This design was run with a modified .lib file in place of the original IHP SG13G2 PDK's. Gate delays, capacitances and power were changed (see the excerpt below), so these are not the results of the original IHP SG13G2. The PDK's .lef, .gds and wire RC files are unchanged.

--- config.mk ---
export PLATFORM = ihp-sg13g2
export DESIGN_NAME = multi_cycle_controller
export DESIGN_NICKNAME = d
export VERILOG_FILES = /design/src/rtl/mips_ctrl_pkg.sv /design/src/rtl/alu_op_decode.sv /design/src/rtl/multi_cycle_controller.sv
export SDC_FILE = /design/constraint.sdc
export NUM_CORES = 1
export LEC_CHECK = 0
export ABC_AREA = 1
export BUFFER_PORTS_ARGS = -buffer_cell sg13g2_buf_2
export CELL_PAD_IN_SITES_DETAIL_PLACEMENT = 1
export CELL_PAD_IN_SITES_GLOBAL_PLACEMENT = 1
export CORE_MARGIN = 30
export CORE_UTILIZATION = 33
export DETAILED_ROUTE_END_ITERATION = 8
export GPL_TIMING_DRIVEN = 0
export LIB_FILES = /design/modified/sg13g2_stdcell_typ_1p20V_25C.lib
export PLACE_DENSITY_LB_ADDON = 0.1
export SYNTH_ARGS = -nofsm -noshare
export SYNTH_HDL_FRONTEND = slang
export SYNTH_SLANG_ARGS = --single-unit
--- constraint.sdc ---
create_clock -name clk -period 1.8 [get_ports clk]
set_clock_uncertainty 0.05 [all_clocks]
set_input_delay 0.36 -clock clk [delete_from_list [all_inputs] [get_ports clk]]
set_output_delay 0.36 -clock clk [all_outputs]
set_load 0.01 [all_outputs]
--- src/rtl/mips_ctrl_pkg.sv ---
// Shared definitions for the multi-cycle MIPS controller.
// Contents: FSM state enum, ALU control codes, opcode/funct constants,
// datapath select encodings and the ALU-decode class enum used between the
// sequencer and alu_op_decode.
package mips_ctrl_pkg;

    typedef enum logic [3:0] {
        FETCH,
        DECODE,
        EX_R,
        EX_I,
        EX_SHIFT,
        MEM_ADDR,
        MEM_RD,
        MEM_WR,
        WB_MEM,
        WB_ALU,
        BRANCH,
        JUMP
    } state_t;

    // Which family of ALU decode applies in the current state.
    typedef enum logic [2:0] {
        ClsNone,     // default: ADD, zero-extend
        ClsAddSext,  // address/branch-target add with sign-extended immediate
        ClsRtype,    // decode from Funct
        ClsShift,    // shift decode from Funct
        ClsImm,      // decode from OpCode
        ClsSub       // branch compare
    } alu_class_t;

    // ALU operation codes
    localparam logic [4:0] AluAdd  = 5'd0;
    localparam logic [4:0] AluSub  = 5'd1;
    localparam logic [4:0] AluAnd  = 5'd2;
    localparam logic [4:0] AluOr   = 5'd3;
    localparam logic [4:0] AluXor  = 5'd4;
    localparam logic [4:0] AluNor  = 5'd5;
    localparam logic [4:0] AluSl   = 5'd6;
    localparam logic [4:0] AluSr   = 5'd7;
    localparam logic [4:0] AluComp = 5'd8;

    // Opcodes
    localparam logic [5:0] OpRtype = 6'h00;
    localparam logic [5:0] OpJ     = 6'h02;
    localparam logic [5:0] OpJal   = 6'h03;
    localparam logic [5:0] OpBeq   = 6'h04;
    localparam logic [5:0] OpAddi  = 6'h08;
    localparam logic [5:0] OpAddiu = 6'h09;
    localparam logic [5:0] OpSlti  = 6'h0A;
    localparam logic [5:0] OpSltiu = 6'h0B;
    localparam logic [5:0] OpAndi  = 6'h0C;
    localparam logic [5:0] OpOri   = 6'h0D;
    localparam logic [5:0] OpXori  = 6'h0E;
    localparam logic [5:0] OpLui   = 6'h0F;
    localparam logic [5:0] OpLw    = 6'h23;
    localparam logic [5:0] OpSw    = 6'h2B;

    // R-type function codes
    localparam logic [5:0] FnSll  = 6'h00;
    localparam logic [5:0] FnSrl  = 6'h02;
    localparam logic [5:0] FnSra  = 6'h03;
    localparam logic [5:0] FnJr   = 6'h08;
    localparam logic [5:0] FnAdd  = 6'h20;
    localparam logic [5:0] FnAddu = 6'h21;
    localparam logic [5:0] FnSub  = 6'h22;
    localparam logic [5:0] FnSubu = 6'h23;
    localparam logic [5:0] FnAnd  = 6'h24;
    localparam logic [5:0] FnOr   = 6'h25;
    localparam logic [5:0] FnXor  = 6'h26;
    localparam logic [5:0] FnNor  = 6'h27;
    localparam logic [5:0] FnSlt  = 6'h2A;
    localparam logic [5:0] FnSltu = 6'h2B;

    // Datapath select encodings
    localparam logic [1:0] RegDstRt    = 2'd0;
    localparam logic [1:0] RegDstRd    = 2'd1;
    localparam logic [1:0] RegDstRa    = 2'd2;
    localparam logic [1:0] MemtoRegAlu = 2'd0;
    localparam logic [1:0] MemtoRegMdr = 2'd1;
    localparam logic [1:0] MemtoRegPc  = 2'd2;
    localparam logic [1:0] SrcAPc      = 2'd0;
    localparam logic [1:0] SrcAReg    = 2'd1;
    localparam logic [1:0] SrcAShamt   = 2'd2;
    localparam logic [1:0] SrcBReg     = 2'd0;
    localparam logic [1:0] SrcBFour    = 2'd1;
    localparam logic [1:0] SrcBImm     = 2'd2;
    localparam logic [1:0] SrcBImmSh2  = 2'd3;
    localparam logic [1:0] PcSrcAlu    = 2'd0;
    localparam logic [1:0] PcSrcAluOut = 2'd1;
    localparam logic [1:0] PcSrcJump   = 2'd2;
    localparam logic [1:0] PcSrcReg    = 2'd3;

endpackage

--- src/rtl/alu_op_decode.sv ---
// Combinational ALU control decode.
// Ports:
//   alu_class (in)  - decode family selected by the sequencer state
//   op_code   (in)  - IR[31:26]
//   funct     (in)  - IR[5:0]
//   alu_ctrl  (out) - ALU operation code
//   sign      (out) - signed compare / arithmetic shift
//   ext_op    (out) - 1 = sign-extend immediate
//   lui_op    (out) - select imm<<16 path
module alu_op_decode
    import mips_ctrl_pkg::*;
(
    input  alu_class_t  alu_class,
    input  logic [5:0]  op_code,
    input  logic [5:0]  funct,
    output logic [4:0]  alu_ctrl,
    output logic        sign,
    output logic        ext_op,
    output logic        lui_op
);

    always_comb begin
        alu_ctrl = AluAdd;
        sign     = 1'b0;
        ext_op   = 1'b0;
        lui_op   = 1'b0;
        case (alu_class)
            ClsAddSext: ext_op = 1'b1;
            ClsSub:     alu_ctrl = AluSub;
            ClsRtype: begin
                case (funct)
                    FnSub, FnSubu: alu_ctrl = AluSub;
                    FnAnd:         alu_ctrl = AluAnd;
                    FnOr:          alu_ctrl = AluOr;
                    FnXor:         alu_ctrl = AluXor;
                    FnNor:         alu_ctrl = AluNor;
                    FnSlt: begin
                        alu_ctrl = AluComp;
                        sign     = 1'b1;
                    end
                    FnSltu:        alu_ctrl = AluComp;
                    default:       alu_ctrl = AluAdd;
                endcase
            end
            ClsShift: begin
                case (funct)
                    FnSll:   alu_ctrl = AluSl;
                    FnSrl:   alu_ctrl = AluSr;
                    FnSra: begin
                        alu_ctrl = AluSr;
                        sign     = 1'b1;
                    end
                    default: alu_ctrl = AluSl;
                endcase
            end
            ClsImm: begin
                ext_op = 1'b1;
                case (op_code)
                    OpSlti: begin
                        alu_ctrl = AluComp;
                        sign     = 1'b1;
                    end
                    OpSltiu: alu_ctrl = AluComp;
                    // Logical immediates are zero-extended.
                    OpAndi: begin
                        alu_ctrl = AluAnd;
                        ext_op   = 1'b0;
                    end
                    OpOri: begin
                        alu_ctrl = AluOr;
                        ext_op   = 1'b0;
                    end
                    OpXori: begin
                        alu_ctrl = AluXor;
                        ext_op   = 1'b0;
                    end
                    // Datapath forces A to 0, so ADD passes imm<<16 through.
                    OpLui:   lui_op = 1'b1;
                    default: alu_ctrl = AluAdd;
                endcase
            end
            default: alu_ctrl = AluAdd;
        endcase
    end

endmodule

--- src/rtl/multi_cycle_controller.sv ---
// Sequencing FSM for the multi-cycle MIPS core.
// Steps each instruction through fetch/decode/execute/memory/write-back and
// drives all datapath selects, write strobes and the ALU control word.
// Ports:
//   clk, reset_n (sync, active-low)
//   OpCode, Funct, Zero, mem_ready                       - inputs
//   PCWrite, PCWriteCond, IorD, MemRead, MemWrite,
//   IRWrite, RegWrite                                    - strobes/selects
//   RegDst, MemtoReg, ALUSrcA, ALUSrcB, PCSource         - 2-bit selects
//   ExtOp, LuiOp, ALUCtrl, Sign                          - ALU control
//   instr_done, illegal                                  - status pulses
// Outputs are combinational in state/OpCode/Funct/mem_ready; strobes and
// pulses are additionally gated by reset_n so reset takes effect at once.
module multi_cycle_controller
    import mips_ctrl_pkg::*;
#(
    parameter state_t RESET_STATE = FETCH
) (
    input  logic        clk,
    input  logic        reset_n,
    input  logic [5:0]  OpCode,
    input  logic [5:0]  Funct,
    input  logic        Zero,
    input  logic        mem_ready,
    output logic        PCWrite,
    output logic        PCWriteCond,
    output logic        IorD,
    output logic        MemRead,
    output logic        MemWrite,
    output logic        IRWrite,
    output logic        RegWrite,
    output logic [1:0]  RegDst,
    output logic [1:0]  MemtoReg,
    output logic [1:0]  ALUSrcA,
    output logic [1:0]  ALUSrcB,
    output logic [1:0]  PCSource,
    output logic        ExtOp,
    output logic        LuiOp,
    output logic [4:0]  ALUCtrl,
    output logic        Sign,
    output logic        instr_done,
    output logic        illegal
);

    state_t     state;
    state_t     dispatch;
    logic       legal;
    alu_class_t alu_class;

    logic pc_write, pc_write_cond, mem_read, mem_write, ir_write, reg_write;
    logic done, illegal_raw;

    // Zero is consumed by the datapath's PCWriteCond qualification.
    logic unused_zero;
    assign unused_zero = Zero;

    // Decode dispatch from the freshly loaded IR.
    always_comb begin
        dispatch = FETCH;
        legal    = 1'b1;
        case (OpCode)
            OpLw, OpSw: dispatch = MEM_ADDR;
            OpRtype: begin
                case (Funct)
                    FnSll, FnSrl, FnSra: dispatch = EX_SHIFT;
                    FnJr:                dispatch = JUMP;
                    FnAdd, FnAddu, FnSub, FnSubu, FnAnd, FnOr, FnXor, FnNor,
                    FnSlt, FnSltu:       dispatch = EX_R;
                    default:             legal    = 1'b0;
                endcase
            end
            OpAddi, OpAddiu, OpSlti, OpSltiu, OpAndi, OpOri, OpXori, OpLui:
                dispatch = EX_I;
            OpBeq:      dispatch = BRANCH;
            OpJ, OpJal: dispatch = JUMP;
            default:    legal    = 1'b0;
        endcase
    end

    always_ff @(posedge clk) begin
        if (!reset_n) begin
            state <= RESET_STATE;
        end else begin
            case (state)
                FETCH:    if (mem_ready) state <= DECODE;
                DECODE:   state <= dispatch;
                EX_R:     state <= WB_ALU;
                EX_I:     state <= WB_ALU;
                EX_SHIFT: state <= WB_ALU;
                MEM_ADDR: state <= (OpCode == OpLw) ? MEM_RD : MEM_WR;
                MEM_RD:   if (mem_ready) state <= WB_MEM;
                MEM_WR:   if (mem_ready) state <= FETCH;
                default:  state <= FETCH;  // WB_*, BRANCH, JUMP, unused codes
            endcase
        end
    end

    always_comb begin
        pc_write      = 1'b0;
        pc_write_cond = 1'b0;
        mem_read      = 1'b0;
        mem_write     = 1'b0;
        ir_write      = 1'b0;
        reg_write     = 1'b0;
        done          = 1'b0;
        illegal_raw   = 1'b0;
        IorD          = 1'b0;
        RegDst        = RegDstRt;
        MemtoReg      = MemtoRegAlu;
        ALUSrcA       = SrcAPc;
        ALUSrcB       = SrcBReg;
        PCSource      = PcSrcAlu;
        alu_class     = ClsNone;
        case (state)
            FETCH: begin
                mem_read = 1'b1;
                ALUSrcB  = SrcBFour;
                ir_write = mem_ready;
                pc_write = mem_ready;
            end
            DECODE: begin
                ALUSrcB     = SrcBImmSh2;
                alu_class   = ClsAddSext;
                illegal_raw = ~legal;
            end
            EX_R: begin
                ALUSrcA   = SrcAReg;
                alu_class = ClsRtype;
            end
            EX_SHIFT: begin
                ALUSrcA   = SrcAShamt;
                alu_class = ClsShift;
            end
            EX_I: begin
                ALUSrcA   = SrcAReg;
                ALUSrcB   = SrcBImm;
                alu_class = ClsImm;
            end
            WB_ALU: begin
                reg_write = 1'b1;
                RegDst    = (OpCode == OpRtype) ? RegDstRd : RegDstRt;
                done      = 1'b1;
            end
            MEM_ADDR: begin
                ALUSrcA   = SrcAReg;
                ALUSrcB   = SrcBImm;
                alu_class = ClsAddSext;
            end
            MEM_RD: begin
                mem_read = 1'b1;
                IorD     = 1'b1;
            end
            WB_MEM: begin
                reg_write = 1'b1;
                MemtoReg  = MemtoRegMdr;
                done      = 1'b1;
            end
            MEM_WR: begin
                mem_write = 1'b1;
                IorD      = 1'b1;
                done      = mem_ready;
            end
            BRANCH: begin
                ALUSrcA       = SrcAReg;
                alu_class     = ClsSub;
                pc_write_cond = 1'b1;
                PCSource      = PcSrcAluOut;
                done          = 1'b1;
            end
            JUMP: begin
                pc_write = 1'b1;
                done     = 1'b1;
                PCSource = (OpCode == OpRtype && Funct == FnJr) ? PcSrcReg : PcSrcJump;
                if (OpCode == OpJal) begin
                    reg_write = 1'b1;
                    RegDst    = RegDstRa;
                    MemtoReg  = MemtoRegPc;
                end
            end
            default: ;
        endcase
    end

    alu_op_decode u_alu_op_decode (
        .alu_class (alu_class),
        .op_code   (OpCode),
        .funct     (Funct),
        .alu_ctrl  (ALUCtrl),
        .sign      (Sign),
        .ext_op    (ExtOp),
        .lui_op    (LuiOp)
    );

    assign PCWrite     = reset_n & pc_write;
    assign PCWriteCond = reset_n & pc_write_cond;
    assign MemRead     = reset_n & mem_read;
    assign MemWrite    = reset_n & mem_write;
    assign IRWrite     = reset_n & ir_write;
    assign RegWrite    = reset_n & reg_write;
    assign instr_done  = reset_n & done;
    assign illegal     = reset_n & illegal_raw;

endmodule

--- ihp-sg13g2_excerpts/config.mk ---
# Excerpt of ihp-sg13g2/config.mk
# The design's config.mk overrides what is set with ?=.
export DONT_USE_CELLS += \
sg13g2_lgcp_1 \
sg13g2_sighold \
sg13g2_slgcp_1 \
sg13g2_dfrbp_2
export IO_PLACER_V ?= Metal2
export IO_PLACER_H ?= Metal3
export MIN_ROUTING_LAYER    ?= Metal2
export MAX_ROUTING_LAYER    ?= Metal5
--- ihp-sg13g2_excerpts/tech.lef ---
# Excerpt of ihp-sg13g2/lef/sg13g2_tech.lef
LAYER Metal1
  TYPE ROUTING ;
  DIRECTION HORIZONTAL ;
  PITCH 0.42 ;
  WIDTH 0.16 ;
END Metal1
LAYER Metal2
  TYPE ROUTING ;
  DIRECTION VERTICAL ;
  PITCH 0.48 ;
  WIDTH 0.20 ;
END Metal2
LAYER Metal3
  TYPE ROUTING ;
  DIRECTION HORIZONTAL ;
  PITCH 0.42 ;
  WIDTH 0.20 ;
END Metal3
LAYER Metal4
  TYPE ROUTING ;
  DIRECTION VERTICAL ;
  PITCH 0.48 ;
  WIDTH 0.20 ;
END Metal4
LAYER Metal5
  TYPE ROUTING ;
  DIRECTION HORIZONTAL ;
  PITCH 0.42 ;
  WIDTH 0.20 ;
END Metal5
# Excerpt of ihp-sg13g2/lef/sg13g2_stdcell.lef
SITE CoreSite
  CLASS CORE ;
  SIZE 0.48 BY 3.78 ;
END CoreSite
--- ihp-sg13g2_excerpts/setRC.tcl ---
# Excerpt of ihp-sg13g2/setRC.tcl
# kohm/um and pF/um, for estimates until the routed wires are extracted.
set_layer_rc -layer Metal2 -resistance 2.53519E-03 -capacitance 1.69121E-04
set_layer_rc -layer Metal3 -resistance 1.54329E-03 -capacitance 1.82832E-04
set_layer_rc -layer Metal4 -resistance 6.31424E-04 -capacitance 1.66454E-04
set_layer_rc -layer Metal5 -resistance 6.84051E-04 -capacitance 8.57431E-05
set_wire_rc -signal -resistance 2.07259E-03 -capacitance 1.73072E-04
set_wire_rc -clock -resistance 2.48603E-03 -capacitance 1.44812E-04
--- ihp-sg13g2_excerpts/modified/cells.lib ---
/* Modified .lib (not the original IHP SG13G2 values) */
/* An excerpt, not the whole library; the values are the modified ones that the flow read. It holds,
   for a selection of cell families, the type with the most instances after synthesis of run 1. Some
   cells of the worst setup path after synthesis of run 1 are included. Delay tables are given for
   some arcs of that path, cut to the rows and columns near its slews and loads. The other tables
   are samples, cut to their first index points. Other cells, attributes and tables are omitted. */
/* /design/modified/sg13g2_stdcell_typ_1p20V_25C.lib (modified) */
library (sg13g2_stdcell_typ_1p20V_25C) {
  delay_model : table_lookup;
  capacitive_load_unit (1,pf);
  leakage_power_unit : "1pW";
  time_unit : "1ns";
  voltage_unit : "1V";
  input_threshold_pct_fall : 50;
  input_threshold_pct_rise : 50;
  nom_voltage : 1.2;
  output_threshold_pct_fall : 50;
  output_threshold_pct_rise : 50;
  slew_lower_threshold_pct_fall : 20;
  slew_lower_threshold_pct_rise : 20;
  slew_upper_threshold_pct_fall : 80;
  slew_upper_threshold_pct_rise : 80;
  power_lut_template (POWER_7x7ds1) {
    variable_1 : input_transition_time;
    variable_2 : total_output_net_capacitance;
  }
  lu_table_template (TIMING_DELAY_7x7ds1) {
    variable_1 : input_net_transition;
    variable_2 : total_output_net_capacitance;
  }
  power_lut_template (passive_POWER_7x1ds1) {
    variable_1 : input_transition_time;
  }
  cell (sg13g2_a21oi_1) {
    area : 9.072;
    cell_leakage_power : 78.9891;
    pin (Y) {
      direction : "output";
      function : "!((A1*A2)+B1)";
      timing () {
        related_pin : "A1";
        timing_sense : negative_unate;
        timing_type : combinational;
        cell_rise (TIMING_DELAY_7x7ds1) {
          index_1 ("0.0186, 0.0966");
          index_2 ("0.001, 0.0234, 0.039");
          values ( \
            "0.0750563, 0.285925, 0.429978", \
            "0.116236, 0.337859, 0.48259" \
          );
        }
      }
    }
    pin (A1) {
      direction : "input";
      capacitance : 0.00235086;
    }
    pin (A2) {
      direction : "input";
      capacitance : 0.0023786;
    }
    pin (B1) {
      direction : "input";
      capacitance : 0.00224507;
    }
  }
  cell (sg13g2_and2_1) {
    area : 9.072;
    cell_leakage_power : 72.9333;
    pin (X) {
      direction : "output";
      function : "(A*B)";
      timing () {
        related_pin : "A";
        timing_sense : positive_unate;
        timing_type : combinational;
        cell_rise (TIMING_DELAY_7x7ds1) {
          index_1 ("0.0186, 0.0966, 0.174");
          index_2 ("0.001, 0.0234");
          values ( \
            "0.0616567, 0.125626", \
            "0.0915931, 0.156468", \
            "0.111238, 0.176881" \
          );
        }
      }
    }
    pin (A) {
      direction : "input";
      capacitance : 0.00233916;
    }
    pin (B) {
      direction : "input";
      capacitance : 0.00233323;
    }
  }
  cell (sg13g2_buf_1) {
    area : 7.2576;
    pin (X) {
      direction : "output";
      function : "A";
      timing () {
        related_pin : "A";
        timing_sense : positive_unate;
        timing_type : combinational;
        cell_rise (TIMING_DELAY_7x7ds1) {
          index_1 ("0.0186, 0.0966, 0.174, 0.3294");
          index_2 ("0.001, 0.0234, 0.039");
          values ( \
            "0.0760424, 0.176432, 0.243103", \
            "0.126951, 0.228319, 0.295099", \
            "0.158796, 0.261292, 0.327945", \
            "0.203349, 0.310137, 0.376665" \
          );
        }
      }
    }
    pin (A) {
      direction : "input";
      capacitance : 0.00205968;
    }
  }
  cell (sg13g2_buf_8) {
    area : 23.5872;
    cell_leakage_power : 713.471;
    pin (X) {
      direction : "output";
      function : "A";
    }
    pin (A) {
      direction : "input";
      capacitance : 0.00779486;
    }
  }
  cell (sg13g2_dfrbpq_1) {
    area : 48.9888;
    cell_leakage_power : 280.784;
    pin (Q) {
      direction : "output";
      function : "IQ";
      timing () {
        related_pin : "CLK";
        timing_sense : non_unate;
        timing_type : rising_edge;
        cell_rise (TIMING_DELAY_7x7ds1) {
          index_1 ("0.0186, 0.0966, 0.174");
          index_2 ("0.001, 0.0234");
          values ( \
            "0.178196, 0.252574", \
            "0.221027, 0.29606", \
            "0.250289, 0.325185" \
          );
        }
      }
    }
    pin (CLK) {
      direction : "input";
      capacitance : 0.00318513;
      internal_power () {
        rise_power (passive_POWER_7x1ds1) {
          index_1 ("0.0186, 0.0966");
          values ( \
            "0.00927931, 0.00895482" \
          );
        }
      }
    }
    pin (D) {
      direction : "input";
      capacitance : 0.00163256;
    }
    pin (RESET_B) {
      direction : "input";
      capacitance : 0.00584966;
    }
    ff (IQ,IQN) {
      clear : "RESET_B'";
      clocked_on : "CLK";
      next_state : "D";
    }
  }
  cell (sg13g2_inv_1) {
    area : 5.4432;
    cell_leakage_power : 58.593;
    pin (Y) {
      direction : "output";
      function : "!(A)";
      timing () {
        related_pin : "A";
        timing_sense : negative_unate;
        timing_type : combinational;
        cell_rise (TIMING_DELAY_7x7ds1) {
          index_1 ("0.0186, 0.0966, 0.174, 0.3294");
          index_2 ("0.001, 0.0234");
          values ( \
            "0.0333148, 0.137533", \
            "0.0645301, 0.206354", \
            "0.0801241, 0.260869", \
            "0.099549, 0.345201" \
          );
        }
      }
      internal_power () {
        related_pin : "A";
        rise_power (POWER_7x7ds1) {
          index_1 ("0.0186, 0.0966, 0.174");
          index_2 ("0.001, 0.0234");
          values ( \
            "0.00127543, 0.00164013", \
            "0.00127505, 0.00143711", \
            "0.00142918, 0.00139033" \
          );
        }
      }
    }
    pin (A) {
      direction : "input";
      capacitance : 0.00255203;
    }
  }
  cell (sg13g2_nand2_1) {
    area : 7.2576;
    cell_leakage_power : 69.8712;
    pin (Y) {
      direction : "output";
      function : "!(A*B)";
      timing () {
        related_pin : "A";
        timing_sense : negative_unate;
        timing_type : combinational;
        cell_fall (TIMING_DELAY_7x7ds1) {
          index_1 ("0.0186, 0.0966, 0.174");
          index_2 ("0.001, 0.0234, 0.039");
          values ( \
            "0.0388926, 0.160143, 0.242369", \
            "0.0682812, 0.213623, 0.296928", \
            "0.0848468, 0.259545, 0.348545" \
          );
        }
      }
      internal_power () {
        related_pin : "B";
        rise_power (POWER_7x7ds1) {
          index_1 ("0.0186, 0.0966, 0.174");
          index_2 ("0.001, 0.0234");
          values ( \
            "0.00149616, 0.00160932", \
            "0.00137915, 0.00150491", \
            "0.00146838, 0.00145761" \
          );
        }
      }
    }
    pin (A) {
      direction : "input";
      capacitance : 0.00314566;
    }
    pin (B) {
      direction : "input";
      capacitance : 0.00324615;
    }
  }
  cell (sg13g2_nor2_1) {
    area : 7.2576;
    cell_leakage_power : 78.7773;
    pin (Y) {
      direction : "output";
      function : "!(A+B)";
    }
    pin (A) {
      direction : "input";
      capacitance : 0.0026758;
    }
    pin (B) {
      direction : "input";
      capacitance : 0.00256877;
    }
  }
  cell (sg13g2_nor2_2) {
    area : 10.8864;
    pin (Y) {
      direction : "output";
      function : "!(A+B)";
      timing () {
        related_pin : "B";
        timing_sense : negative_unate;
        timing_type : combinational;
        cell_rise (TIMING_DELAY_7x7ds1) {
          index_1 ("0.0186, 0.0966");
          index_2 ("0.001, 0.0234, 0.039");
          values ( \
            "0.0534247, 0.170826, 0.249357", \
            "0.088726, 0.229176, 0.309471" \
          );
        }
      }
    }
    pin (A) {
      direction : "input";
      capacitance : 0.00510692;
    }
    pin (B) {
      direction : "input";
      capacitance : 0.0049318;
    }
  }
  cell (sg13g2_o21ai_1) {
    area : 9.072;
    cell_leakage_power : 105.111;
    pin (Y) {
      direction : "output";
      function : "!((A1+A2)*B1)";
      timing () {
        related_pin : "A1";
        timing_sense : negative_unate;
        timing_type : combinational;
        cell_rise (TIMING_DELAY_7x7ds1) {
          index_1 ("0.0186, 0.0966, 0.174");
          index_2 ("0.001, 0.0234, 0.039");
          values ( \
            "0.0909044, 0.304133, 0.450138", \
            "0.129674, 0.348204, 0.494594", \
            "0.154882, 0.38592, 0.532847" \
          );
        }
      }
    }
    pin (A1) {
      direction : "input";
      capacitance : 0.00316926;
    }
    pin (A2) {
      direction : "input";
      capacitance : 0.00314016;
    }
    pin (B1) {
      direction : "input";
      capacitance : 0.00301705;
    }
  }
  cell (sg13g2_tiehi) {
    area : 7.2576;
    cell_leakage_power : 39.4849;
    pin (L_HI) {
      direction : "output";
      function : "1";
    }
  }
}
Results with the modified .lib:
== After elaboration in Yosys (flattened, before gate mapping) ==
Cells that the tools add are included.

* Register bits after elaboration: 4
* Input port bits: 16
* Logic and storage cells: 120

* Eq/ne operators: 45
* Mux-type cells: 40
* Bitwise logic cells: 9
* Reductions and logical operators: 25

{| class="wikitable"
|+ Operators with widths
! kind !! number
|-
| $eq 6x6->1 const B || 12
|-
| $eq 6x4->1 const B || 9
|-
| $pmux 4 s6 || 2
|-
| $eq 6x2->1 const B || 4
|-
| $reduce_or 2->1 || 11
|-
| $pmux 4 s5 || 1
|-
| $pmux 5 s4 || 1
|-
| $mux 1 || 18
|-
| $eq 4x3->1 const B || 4
|-
| $eq 4x4->1 const B || 4
|-
| $pmux 2 s2 || 4
|-
| $pmux 4 s4 || 1
|-
| $pmux 3 s5 || 1
|-
| $reduce_or 14->1 || 1
|-
| $reduce_or 13->1 || 1
|-
| $logic_not 6->1 || 2
|-
| $mux 4 || 3
|-
| $pmux 4 s3 || 1
|-
| $pmux 1 s2 || 5
|-
| $reduce_or 10->1 || 1
|-
| $reduce_or 3->1 || 3
|-
| $and 1x1->1 || 8
|-
| $eq 4x2->1 const B || 2
|-
| $reduce_or 4->1 || 2
|-
| other kinds (14) || 18
|}

== Logic depth before layout (Yosys ltp) ==
Gate-level depths: netlist of run 1.

* Depth in word-level cells: 7
* Gate-level depth with buffers: 10

== Hierarchy ==
Synthesis of run 1 repeated with hierarchy kept, for this count alone.

* Cell total of the unflattened synthesis: 179
* Area, all modules: 1730.9 µm²

{| class="wikitable"
|+ By module, submodules not included
! module !! instances !! cells an instance !! area each (µm²) !! seq. area each (µm²)
|-
| multi_cycle_controller || 1 || 121 || 1208.4 || 196.0
|-
| alu_op_decode || 1 || 58 || 522.5 || 0.0
|}

== Least setup slack after synthesis of run 1 ==
Ideal clock, no wire load.

* Path type: register to output
* Start: reg state[3]
* End: out RegDst[1]
* Arrival: 1191 ps
* Path slack: 199 ps
* Stages on the path, launching flop included: 8
* Cells stage by stage: dfrbpq_1 -> inv_1 -> nor2_2 -> nand2_1 -> nor2_2 -> nand3_1 -> inv_1 -> buf_1

* Cells in the longest elaborated chain, start to end: 2
* Elaborated cells between the ends (all ways): 3

{| class="wikitable"
|+ RTL lines
! what !! line !! RTL
|-
| start, declared || multi_cycle_controller.sv:45 || <nowiki>state_t state;</nowiki>
|-
| start signal, assigned || multi_cycle_controller.sv:86 || <nowiki>DECODE: state <= dispatch;</nowiki>
|-
| start signal, assigned || multi_cycle_controller.sv:90 || <nowiki>MEM_ADDR: state <= (OpCode == OpLw) ? MEM_RD : MEM_WR;</nowiki>
|-
| $eq 4x4->1 || multi_cycle_controller.sv:114 || <nowiki>case (state)</nowiki>
|-
| $pmux 2 s2 (*) || multi_cycle_controller.sv:114 ||
|-
| end, declared || multi_cycle_controller.sv:32 || <nowiki>output logic [1:0] RegDst,</nowiki>
|}

Every way passes the cells marked *; elsewhere a longest branch is shown, timed or not.

== Final worst setup path of run 1 ==
* Start: reg state[2]
* End: out RegDst[1]

The elaborated chain is that of the path after synthesis.

== Cells and area after synthesis of run 1, for the excerpt's cell types ==
{| class="wikitable"
|+ Instances and area
! library cell !! number !! area of all instances (µm²)
|-
| nand2_1 || 44 || 319.3
|-
| inv_1 || 21 || 114.3
|-
| nor2_1 || 12 || 87.1
|-
| and2_1 || 9 || 81.6
|-
| a21oi_1 || 8 || 72.6
|-
| nor2_2 || 7 || 76.2
|-
| dfrbpq_1 || 4 || 196.0
|-
| buf_8 || 2 || 47.2
|-
| o21ai_1 || 2 || 18.1
|-
| buf_1 || 2 || 14.5
|-
| tiehi || 1 || 7.3
|-
| other types (14) || 43 || 448.1
|-
| all cells || 155 || 1482.3
|}

== Slew, load and delay along the worst setup path after synthesis of run 1 ==
Ideal clock, no wire load.

* Path type: register to output
* Launch clock arrival: 0.0000 ns

{| class="wikitable"
|+ Arc by arc
! library cell !! timing arc !! edge in and out !! input transition (ns) !! load capacitance (pF) !! cell delay (ns) !! arrival at the output (ns)
|-
| dfrbpq_1 || CLK->Q || rise->rise || 0.0000 || 0.0103 || 0.1988 || 0.1988
|-
| inv_1 || A->Y || rise->fall || 0.0603 || 0.0079 || 0.0824 || 0.2812
|-
| nor2_2 || B->Y || fall->rise || 0.0616 || 0.0145 || 0.1514 || 0.4326
|-
| nand2_1 || A->Y || rise->fall || 0.1426 || 0.0070 || 0.1217 || 0.5542
|-
| nor2_2 || B->Y || fall->rise || 0.0933 || 0.0154 || 0.1769 || 0.7312
|-
| nand3_1 || A->Y || rise->fall || 0.1558 || 0.0049 || 0.1418 || 0.8730
|-
| inv_1 || A->Y || fall->rise || 0.1121 || 0.0121 || 0.1417 || 1.0147
|-
| buf_1 || A->X || rise->rise || 0.1172 || 0.0100 || 0.1763 || 1.1909
|}

* Arrival: 1.1909 ns
* Data required time: 1.3900 ns
* Path slack: 0.1991 ns

Results with the modified .lib:
==> impl_metrics.env, run 1 <==
export IMPL_worst_slew_pin_slew_ps=281
export IMPL_clock_power_share_pct=10.2
export IMPL_area_delta_synth_final_pct=62.9
export IMPL_power_density_mw_per_mm2=212
export IMPL_num_vias=1370
export IMPL_r2r_slack_ps=120
export IMPL_tap_cells=0
export IMPL_finalSetupViolations=21
export IMPL_synth_top_area_share_pct=21.5
export IMPL_wl_metal3_um=2830
export IMPL_synthFlopType="dfrbpq_1"
export IMPL_die_h_um=127
export IMPL_vdd_drop_max_mv=3.24
export IMPL_largest_register="state"
export IMPL_synthMuxAreaShare_pct=0
export IMPL_reg2reg_depth=12
export IMPL_crit_required_ps=1390
export IMPL_port_buffers=40
export IMPL_core_area_sq_mm=0.00429
export IMPL_rr_endpoint="state[2]"
export IMPL_crit_path_max_fanout=3
export IMPL_outcome="finished with violations"
export IMPL_reg_top3="state x4"
export IMPL_ys_warn_count=1
export IMPL_critPathLaunch="state[2]"
export IMPL_switchingPower_uw=240
export IMPL_drv_slew=0
export IMPL_firstDrtPassIters=4
export IMPL_synth_most_common_cell="nand2_1"
export IMPL_yosys_area_share_simple_pct=63.5
export IMPL_final_setup_worst_slack_ps=-259
export IMPL_grt_overflow=0
export IMPL_start_kind="register"
export IMPL_wire_per_inst_um=26.9
export IMPL_postSynthCellCount=155
export IMPL_fin_crit_ps=2060
export IMPL_setup_tns_ps=-3030
export IMPL_hp_class="input pin to register"
export IMPL_grt_pass1_vias=1354
export IMPL_cts_tree="built"
export IMPL_grt_max_degree=9
export IMPL_fp_row_count=17
export IMPL_end_kind="primary output"
export IMPL_relSlewSlack_pct=88.8
export IMPL_fillers=372
export IMPL_ys_seq_area_share_pct=13.2
export IMPL_swShare_pct=46.8
export IMPL_power_leakage_uw=0.0754
export IMPL_worstPathArrival_ps=1650
export IMPL_yosysTopAreaCell="nand2_1"
export IMPL_crit_path_end="RegDst[1]"
export IMPL_pwr_share_seq_pct=25.8
export IMPL_synth_comb_area_leader="simple AND/OR/NAND/NOR gates"
export IMPL_wl_metal4_um=174
export IMPL_fin_nets=265
export IMPL_power_frac_comb_pct=64.1
export IMPL_r2r_start="state[1]"
export IMPL_synth_area_sq_mm=0.00148
export IMPL_clk_latency_ps=230
export IMPL_vias_per_cell=5.55
export IMPL_h_tree_depth=1
export IMPL_cts_root_buffer="buf_2"
export IMPL_ys_types=25
export IMPL_antenna_left=0
export IMPL_multi_input_area_sq_mm=0.00116
export IMPL_ys_ff_latch=4
export IMPL_ctsHoldBuffers=0
export IMPL_ioPinCount=43
export IMPL_maxCapViolCount=0
export IMPL_largest_reg_flops=4
export IMPL_insertedDiodeCount=0
export IMPL_total_power_uw=512
export IMPL_start_util_pct=34.6
export IMPL_critPathKind="register to primary output"
export IMPL_finalWirelength_um=6660
export IMPL_synth_area_top_cells="nand2_1 22%, dfrbpq_1 13%, nand3_1 9.8%"
export IMPL_grt_usage_pct=4.94
export IMPL_synth_compound_area_share_pct=8.44
export IMPL_hold_viol_final=0
export IMPL_clk_pin_slew_ps=50
export IMPL_metal2_length_um=3650
export IMPL_post_route_period_util_pct=114
export IMPL_internal_power_uw=272
export IMPL_drc=0
export IMPL_max_clock_freq_mhz=486
export IMPL_violations="negative setup slack"
export IMPL_finalWeightedCongestion=0.551
export IMPL_place_ws_ps=-360
export IMPL_antenna_found_initial=0
export IMPL_regArea_sq_um=201
export IMPL_synth_commonest_cells="44 x nand2_1, 21 x inv_1, 16 x nand3_1, 12 x nor2_1, 9 x and2_1"
export IMPL_grt_pass1_wl_um=9030
export IMPL_die_area_sq_mm=0.0161
export IMPL_hpwl_um=4300
export IMPL_first_iter_violations=95
export IMPL_drive_above_1_share_pct=41.3
export IMPL_die_w_um=127
export IMPL_cts_buffers=3
export IMPL_drv_fanout=0
export IMPL_synth_xor_area_share_pct=0
export IMPL_cts_max_path_buffers=2
export IMPL_rsz0062_at_grt="true"
export IMPL_clkSinkCount=4
export IMPL_syn_avg_cell_area_sq_um=9.56
export IMPL_min_from="reset_n"
metrics by stage:
step	std cells	hold WS (ps)	util, %	area (sq um)
floorplan	158	365	-	1500
global placement	198	419	43.5	1870
detailed placement	199	444	43.7	1870
CTS	233	406	51.8	2220
global route	247	417	56.3	2410
finish	247	423	56.3	2410
worst min-delay path by stage:
| stage | endpoint | cells after the start |
|---|---|---|
| global placement | state[2] | 2 |
| finish | state[2] | 3 |
| detailed placement | state[2] | 2 |
| global route | state[2] | 3 |
| CTS | state[2] | 3 |
| floorplan | state[2] | 2 |
cells in the final DEF, fill, tap and decap left out, types with 2 or more instances in the layout:
cell type	count
tiehi	4
buf_1	44
o21ai_1	2
inv_2	7
inv_4	8
a21oi_1	3
dfrbpq_2	3
and2_1	8
nand3_1	16
a21oi_2	5
inv_1	8
a22oi_1	2
and3_1	6
nand2_1	35
nand2_2	11
nand4_1	3
nand3b_1	2
buf_2	45
buf_8	3
nor3_2	2
nor2_1	4
nor2_2	15
nand2b_1	3
logic make-up after synthesis:
| group | count (synthesis) |
|---|---|
| flops | 4 |
| buf+inv | 28 |
| simple gates | 108 |
| compound gates | 13 |
| other cells | 2 |
what timing repair did:
| action | in CTS | in global routing |
|---|---|---|
| setup buffers | 32 | 17 |
| pin swaps | 22 | 20 |
| hold endpoints to repair | 0 | 0 |
| setup endpoints to repair | 22 | 24 |
| resized for setup | 27 | 32 |
per-layer routing:
metal / global-route usage (%) / part of all wire (%)
Metal2: 12.6 / 55
Metal3: 7.71 / 43
Metal4: 0 / 2.6
Metal5: 0 / 0
critical path, stage by stage, from the launching register on:
cell	delay, ps
dfrbpq_2	230
buf_1	130
nor2_2	180
nand2_2	130
nor2_2	160
nand3_1	250
inv_2	90
buf_1	130
buf_2	130
power by group through the flow:
stage | registers, uW | logic (uW) | clock network (uW)
finish | 132 | 328 | 52.0
global route | 133 | 359 | 58.9
CTS | 127 | 286 | 49.3
detailed placement | 122 | 238 | 0
global placement | 122 | 234 | 0
floorplan | 122 | 150 | 0
layout make-up:
cell class | count | share of cell area [%]
multi-input combinational | 121 | 48.2
sequential | 4 | 8.34
inverter | 24 | 8.26
buffer | 3 | 1.58
clock buffer | 3 | 1.13
tie | 5 | 1.50
timing repair buffer | 87 | 31.0
Note: power is estimated with default switching activity, not from simulation.
==> run 2: changes to the inputs <==
==> constraint.sdc (replaced) <==
create_clock -name clk -period 2.1 [get_ports clk]
set_clock_uncertainty 0.05 [all_clocks]
set_input_delay 0.42 -clock clk [delete_from_list [all_inputs] [get_ports clk]]
set_output_delay 0.42 -clock clk [all_outputs]
set_load 0.01 [all_outputs]
Results with the modified .lib:
==> impl_metrics.env, run 2 (synthesis results as in run 1) <==
export IMPL_crit_required_ps=1630
export IMPL_metal2_length_um=2810
export IMPL_drive_above_1_share_pct=35.2
export IMPL_clk_latency_ps=220
export IMPL_multi_input_area_sq_mm=0.00110
export IMPL_cpLargestDelayFamily="simple AND/OR/NAND/NOR gates"
export IMPL_finalSetupViolations=0
export IMPL_worstPathArrival_ps=1540
export IMPL_tap_cells=0
export IMPL_drv_fanout=0
export IMPL_grt_pass1_wl_um=7700
export IMPL_place_ws_ps=-120
export IMPL_drc=0
export IMPL_start_util_pct=34.6
export IMPL_fin_nets=234
export IMPL_layout_common_cells="43 x buf_2, 38 x nand2_1, 17 x buf_1"
export IMPL_die_area_sq_mm=0.0161
export IMPL_grt_pass1_vias=1224
export IMPL_max_clock_freq_mhz=499
export IMPL_die_w_um=127
export IMPL_antenna_found_initial=0
export IMPL_core_area_sq_mm=0.00429
export IMPL_r2r_start="state[0]"
export IMPL_cts_tree="built"
export IMPL_min_from="state[2]"
export IMPL_h_tree_depth=1
export IMPL_fin_crit_ps=2010
export IMPL_wl_metal3_um=2460
export IMPL_start_kind="register"
export IMPL_antenna_left=0
export IMPL_grt_max_degree=9
export IMPL_outcome="finished clean"
export IMPL_vdd_drop_max_mv=1.17
export IMPL_cts_root_buffer="buf_2"
export IMPL_cts_buffers=3
export IMPL_num_vias=1173
export IMPL_clkSinkCount=4
export IMPL_hold_depth=2
export IMPL_largest_reg_flops=4
export IMPL_final_area_sq_mm=0.00208
export IMPL_dp_cells=199
export IMPL_highest_layer="Metal4"
export IMPL_cts_max_path_buffers=2
export IMPL_worst_slew_pin_slew_ps=253
export IMPL_critPathLaunch="state[3]"
export IMPL_fp_row_count=17
export IMPL_ioPinCount=43
export IMPL_crit_path_max_fanout=3
export IMPL_drv_slew=0
export IMPL_die_h_um=127
export IMPL_first_iter_violations=35
export IMPL_reg2reg_depth=9
export IMPL_port_buffers=40
export IMPL_firstDrtPassIters=4
export IMPL_rr_endpoint="state[2]"
export IMPL_wl_metal4_um=23
export IMPL_hold_viol_final=0
export IMPL_grt_overflow=0
export IMPL_clk_pin_slew_ps=60
export IMPL_crit_path_max_incr_delay_ps=240
export IMPL_fillers=377
export IMPL_area_delta_synth_final_pct=40.1
export IMPL_ctsHoldBuffers=0
export IMPL_power_leakage_uw=0.0886
export IMPL_path_buf_inv=2
export IMPL_final_common_cell="buf_2"
export IMPL_hpwl_um=4300
export IMPL_insertedDiodeCount=0
export IMPL_r2r_slack_ps=460
export IMPL_post_route_period_util_pct=95.5
export IMPL_end_kind="primary output"
export IMPL_hp_class="register to register"
export IMPL_rsz0062_at_grt="true"
export IMPL_crit_top_cell="nor2_2"
export IMPL_crit_path_cell_trace="inv_1 > nor2_2 > nand2_2 > nor2_2 > nand3_1 > a21oi_1 > buf_2"
export IMPL_instances_no_fill=216
export IMPL_critPathKind="register to primary output"
export IMPL_relSlewSlack_pct=89.9
export IMPL_final_setup_worst_slack_ps=94.6
export IMPL_total_power_uw=388
export IMPL_vias_per_cell=5.43
export IMPL_largest_register="state"
export IMPL_reg_top3="state x4"
export IMPL_maxCapViolCount=0
export IMPL_placed_area_sq_mm=0.00187
export IMPL_grt_usage_pct=4.21
export IMPL_finalWeightedCongestion=0.551
export IMPL_critPathSlowestCell="dfrbpq_2"
export IMPL_finalWirelength_um=5290
export IMPL_wire_per_inst_um=24.5
export IMPL_regArea_sq_um=201
export IMPL_power_density_mw_per_mm2=187
export IMPL_holdPathEnd="state[2]"
-- run 2: stage by stage --
| step | utilization, % | hold WS (ps) | setup TNS [ps] |
|---|---|---|---|
| detailed placement | 43.7 | 444 | -552 |
| finish | 48.5 | 422 | 0 |
| floorplan | - | 365 | 0 |
| CTS | 45.7 | 462 | -7.05 |
| global route | 48.5 | 444 | -352 |
| global placement | 43.5 | 419 | 0 |
-- run 2: area by class of cell --
type / instances / area share, %
plain buffers: 3 / 1.83
clock buffers: 3 / 1.31
inverters: 24 / 7.51
multi-input cells: 121 / 53.0
flip-flops and latches: 4 / 9.69
tie cells: 5 / 1.75
repair buffers: 56 / 24.9
-- run 2: where the power goes --
group	internal (uW)	total (uW)	switching, uW
clock network	21.7	43.7	21.9
registers	101	108	7.36
logic	92.5	236	143
-- run 2: worst reg2reg max path, stage delays in order (launching register included) --
cell and delay, ps:
dfrbpq_2 250, buf_16 140, nor2_2 170, buf_1 170
nand2_1 140, nand2_1 120, nand2_2 140, nand2_1 90
nand2_1 70, a21oi_1 130
-- run 2: repair_timing --
action | in CTS | in global routing
resized for setup | 7 | 16
setup buffers | 5 | 10
pin swaps | 6 | 11
endpoints found under the setup margin | 17 | 16
-- run 2: how the worst max path moves through the flow --
stage | end | slack, ps | depth (start not counted)
floorplan | RegDst[1] | 440 | 7
global placement | illegal | 3 | 10
detailed placement | Sign | -120 | 8
CTS | RegDst[1] | -7 | 8
global route | ALUCtrl[3] | -110 | 7
finish | RegWrite | 90 | 7
-- run 2: metal layers --
metal   GRT usage [%]  up-vias
Metal4              0        0
Metal2           9.89      550
Metal5              0        -
Metal3           7.24       12
Metal1              -      611
==> run 3: changes to the inputs <==
--- a/config.mk
+++ b/config.mk
@@ -14,7 +14,7 @@
 export DETAILED_ROUTE_END_ITERATION = 8
 export GPL_TIMING_DRIVEN = 0
 export LIB_FILES = /design/modified/sg13g2_stdcell_typ_1p20V_25C.lib
-export PLACE_DENSITY_LB_ADDON = 0.1
+export PLACE_DENSITY = 0.83
 export SYNTH_ARGS = -nofsm -noshare
 export SYNTH_HDL_FRONTEND = slang
 export SYNTH_SLANG_ARGS = --single-unit
Results with the modified .lib:
==> impl_metrics.env, run 3 (synthesis results as in run 1) <==
export IMPL_wire_per_inst_um=26.6
export IMPL_critPathKind="register to primary output"
export IMPL_grt_usage_pct=4.43
export IMPL_clkSinkCount=4
export IMPL_grt_pass1_vias=1217
export IMPL_clk_pin_slew_ps=50
export IMPL_relSlewSlack_pct=89.2
export IMPL_insertedDiodeCount=0
export IMPL_crit_required_ps=1630
export IMPL_finalSetupViolations=1
export IMPL_violations="negative setup slack"
export IMPL_r2r_slack_ps=500
export IMPL_instances_no_fill=223
export IMPL_total_power_uw=407
export IMPL_hpwl_um=4460
export IMPL_vdd_drop_max_mv=2.09
export IMPL_start_util_pct=34.6
export IMPL_firstDrtPassIters=4
export IMPL_ioPinCount=43
export IMPL_drc=0
export IMPL_reg_top3="state x4"
export IMPL_fin_crit_ps=2140
export IMPL_die_area_sq_mm=0.0161
export IMPL_core_area_sq_mm=0.00429
export IMPL_crit_path_max_fanout=4
export IMPL_largest_reg_flops=4
export IMPL_power_density_mw_per_mm2=188
export IMPL_worstPathArrival_ps=1670
export IMPL_cts_buffers=3
export IMPL_wl_metal3_um=2310
export IMPL_fin_util_pct=50.4
export IMPL_h_tree_depth=1
export IMPL_drv_slew=0
export IMPL_dp_cells=199
export IMPL_reg2reg_depth=10
export IMPL_min_from="reset_n"
export IMPL_post_route_period_util_pct=102
export IMPL_largest_register="state"
export IMPL_rsz0062_at_grt="true"
export IMPL_hp_class="input pin to register"
export IMPL_fin_nets=241
export IMPL_cts_root_buffer="buf_2"
export IMPL_finalWeightedCongestion=0.549
export IMPL_fillers=379
export IMPL_r2r_start="state[0]"
export IMPL_layout_common_cells="43 x buf_2, 36 x nand2_1, 24 x buf_1"
export IMPL_vias_per_cell=5.68
export IMPL_hold_viol_final=0
export IMPL_maxCapViolCount=0
export IMPL_die_h_um=127
export IMPL_end_kind="primary output"
export IMPL_drv_fanout=0
export IMPL_drive_above_1_share_pct=37.2
export IMPL_final_common_cell="buf_2"
export IMPL_start_kind="register"
export IMPL_first_iter_violations=100
export IMPL_clk_latency_ps=210
export IMPL_wl_metal4_um=191
export IMPL_grt_max_degree=9
export IMPL_final_setup_worst_slack_ps=-43.6
export IMPL_antenna_found_initial=0
export IMPL_port_buffers=40
export IMPL_power_leakage_uw=0.0840
export IMPL_place_ws_ps=-146
export IMPL_worst_slew_pin_slew_ps=270
export IMPL_holdPathEnd="state[2]"
export IMPL_area_delta_synth_final_pct=45.8
export IMPL_grt_pass1_wl_um=8140
export IMPL_rr_endpoint="state[0]"
export IMPL_finalWirelength_um=5940
export IMPL_tap_cells=0
export IMPL_fp_row_count=17
export IMPL_hold_depth=3
export IMPL_metal2_length_um=3440
export IMPL_cts_max_path_buffers=2
export IMPL_antenna_left=0
export IMPL_num_vias=1266
export IMPL_grt_overflow=0
export IMPL_cts_tree="built"
export IMPL_outcome="finished with violations"
export IMPL_max_clock_freq_mhz=467
export IMPL_die_w_um=127
## run 3: how the worst max path moves through the flow
stage / startpoint / end / depth (start not counted)
after floorplan: state[3] / RegDst[1] / 7
after global placement: OpCode[1] / illegal / 10
after detailed placement: state[0] / Sign / 8
after CTS: state[0] / Sign / 8
after global routing: state[3] / PCWrite / 7
final: state[3] / PCWrite / 7
## run 3: through the flow
stage | cell area, sq um | hold WS (ps) | TNS, ps
global route | 2160 | 458 | -566
global placement | 1870 | 417 | 0
floorplan | 1500 | 365 | 0
detailed placement | 1870 | 407 | -650
CTS | 1970 | 423 | -3.61
finish | 2160 | 462 | -43.6
## run 3: where the power goes
group	switching (uW)	internal, uW
Sequential	8.46	101
Combinational	159	98.5
Clock	17.7	21.6
Total	185	221
## run 3: cell type report
cell class | count | area (sq um) | area share, %
Buffer | 3 | 38.1 | 1.76
Timing Repair Buffer | 63 | 568 | 26.3
Sequential cell | 4 | 201 | 9.32
Multi-Input combinational cell | 121 | 1130 | 52.1
Inverter | 24 | 163 | 7.56
Clock buffer | 3 | 27.2 | 1.26
Tie cell | 5 | 36.3 | 1.68
## run 3: what timing repair did
action,CTS,global route
setup endpoints to repair,17,17
hold buffers,0,0
pin swaps,5,17
setup buffers,7,15
gates resized for setup,7,24
## run 3: metal layers
| metal | vias up | track usage, % | share of wire [%] |
|---|---|---|---|
| Metal1 | 628 | - | - |
| Metal2 | 589 | 12.3 | 58 |
| Metal3 | 49 | 6.19 | 39 |
| Metal4 | 0 | 0 | 3.2 |
| Metal5 | - | 0 | 0 |
## run 3: critical path, cell delays in order (launching register included)
cell,delay (ps)
dfrbpq_2,240
nor2_2,140
buf_1,140
buf_1,180
nand3_1,200
nor2_2,200
a21o_1,200
buf_2,160
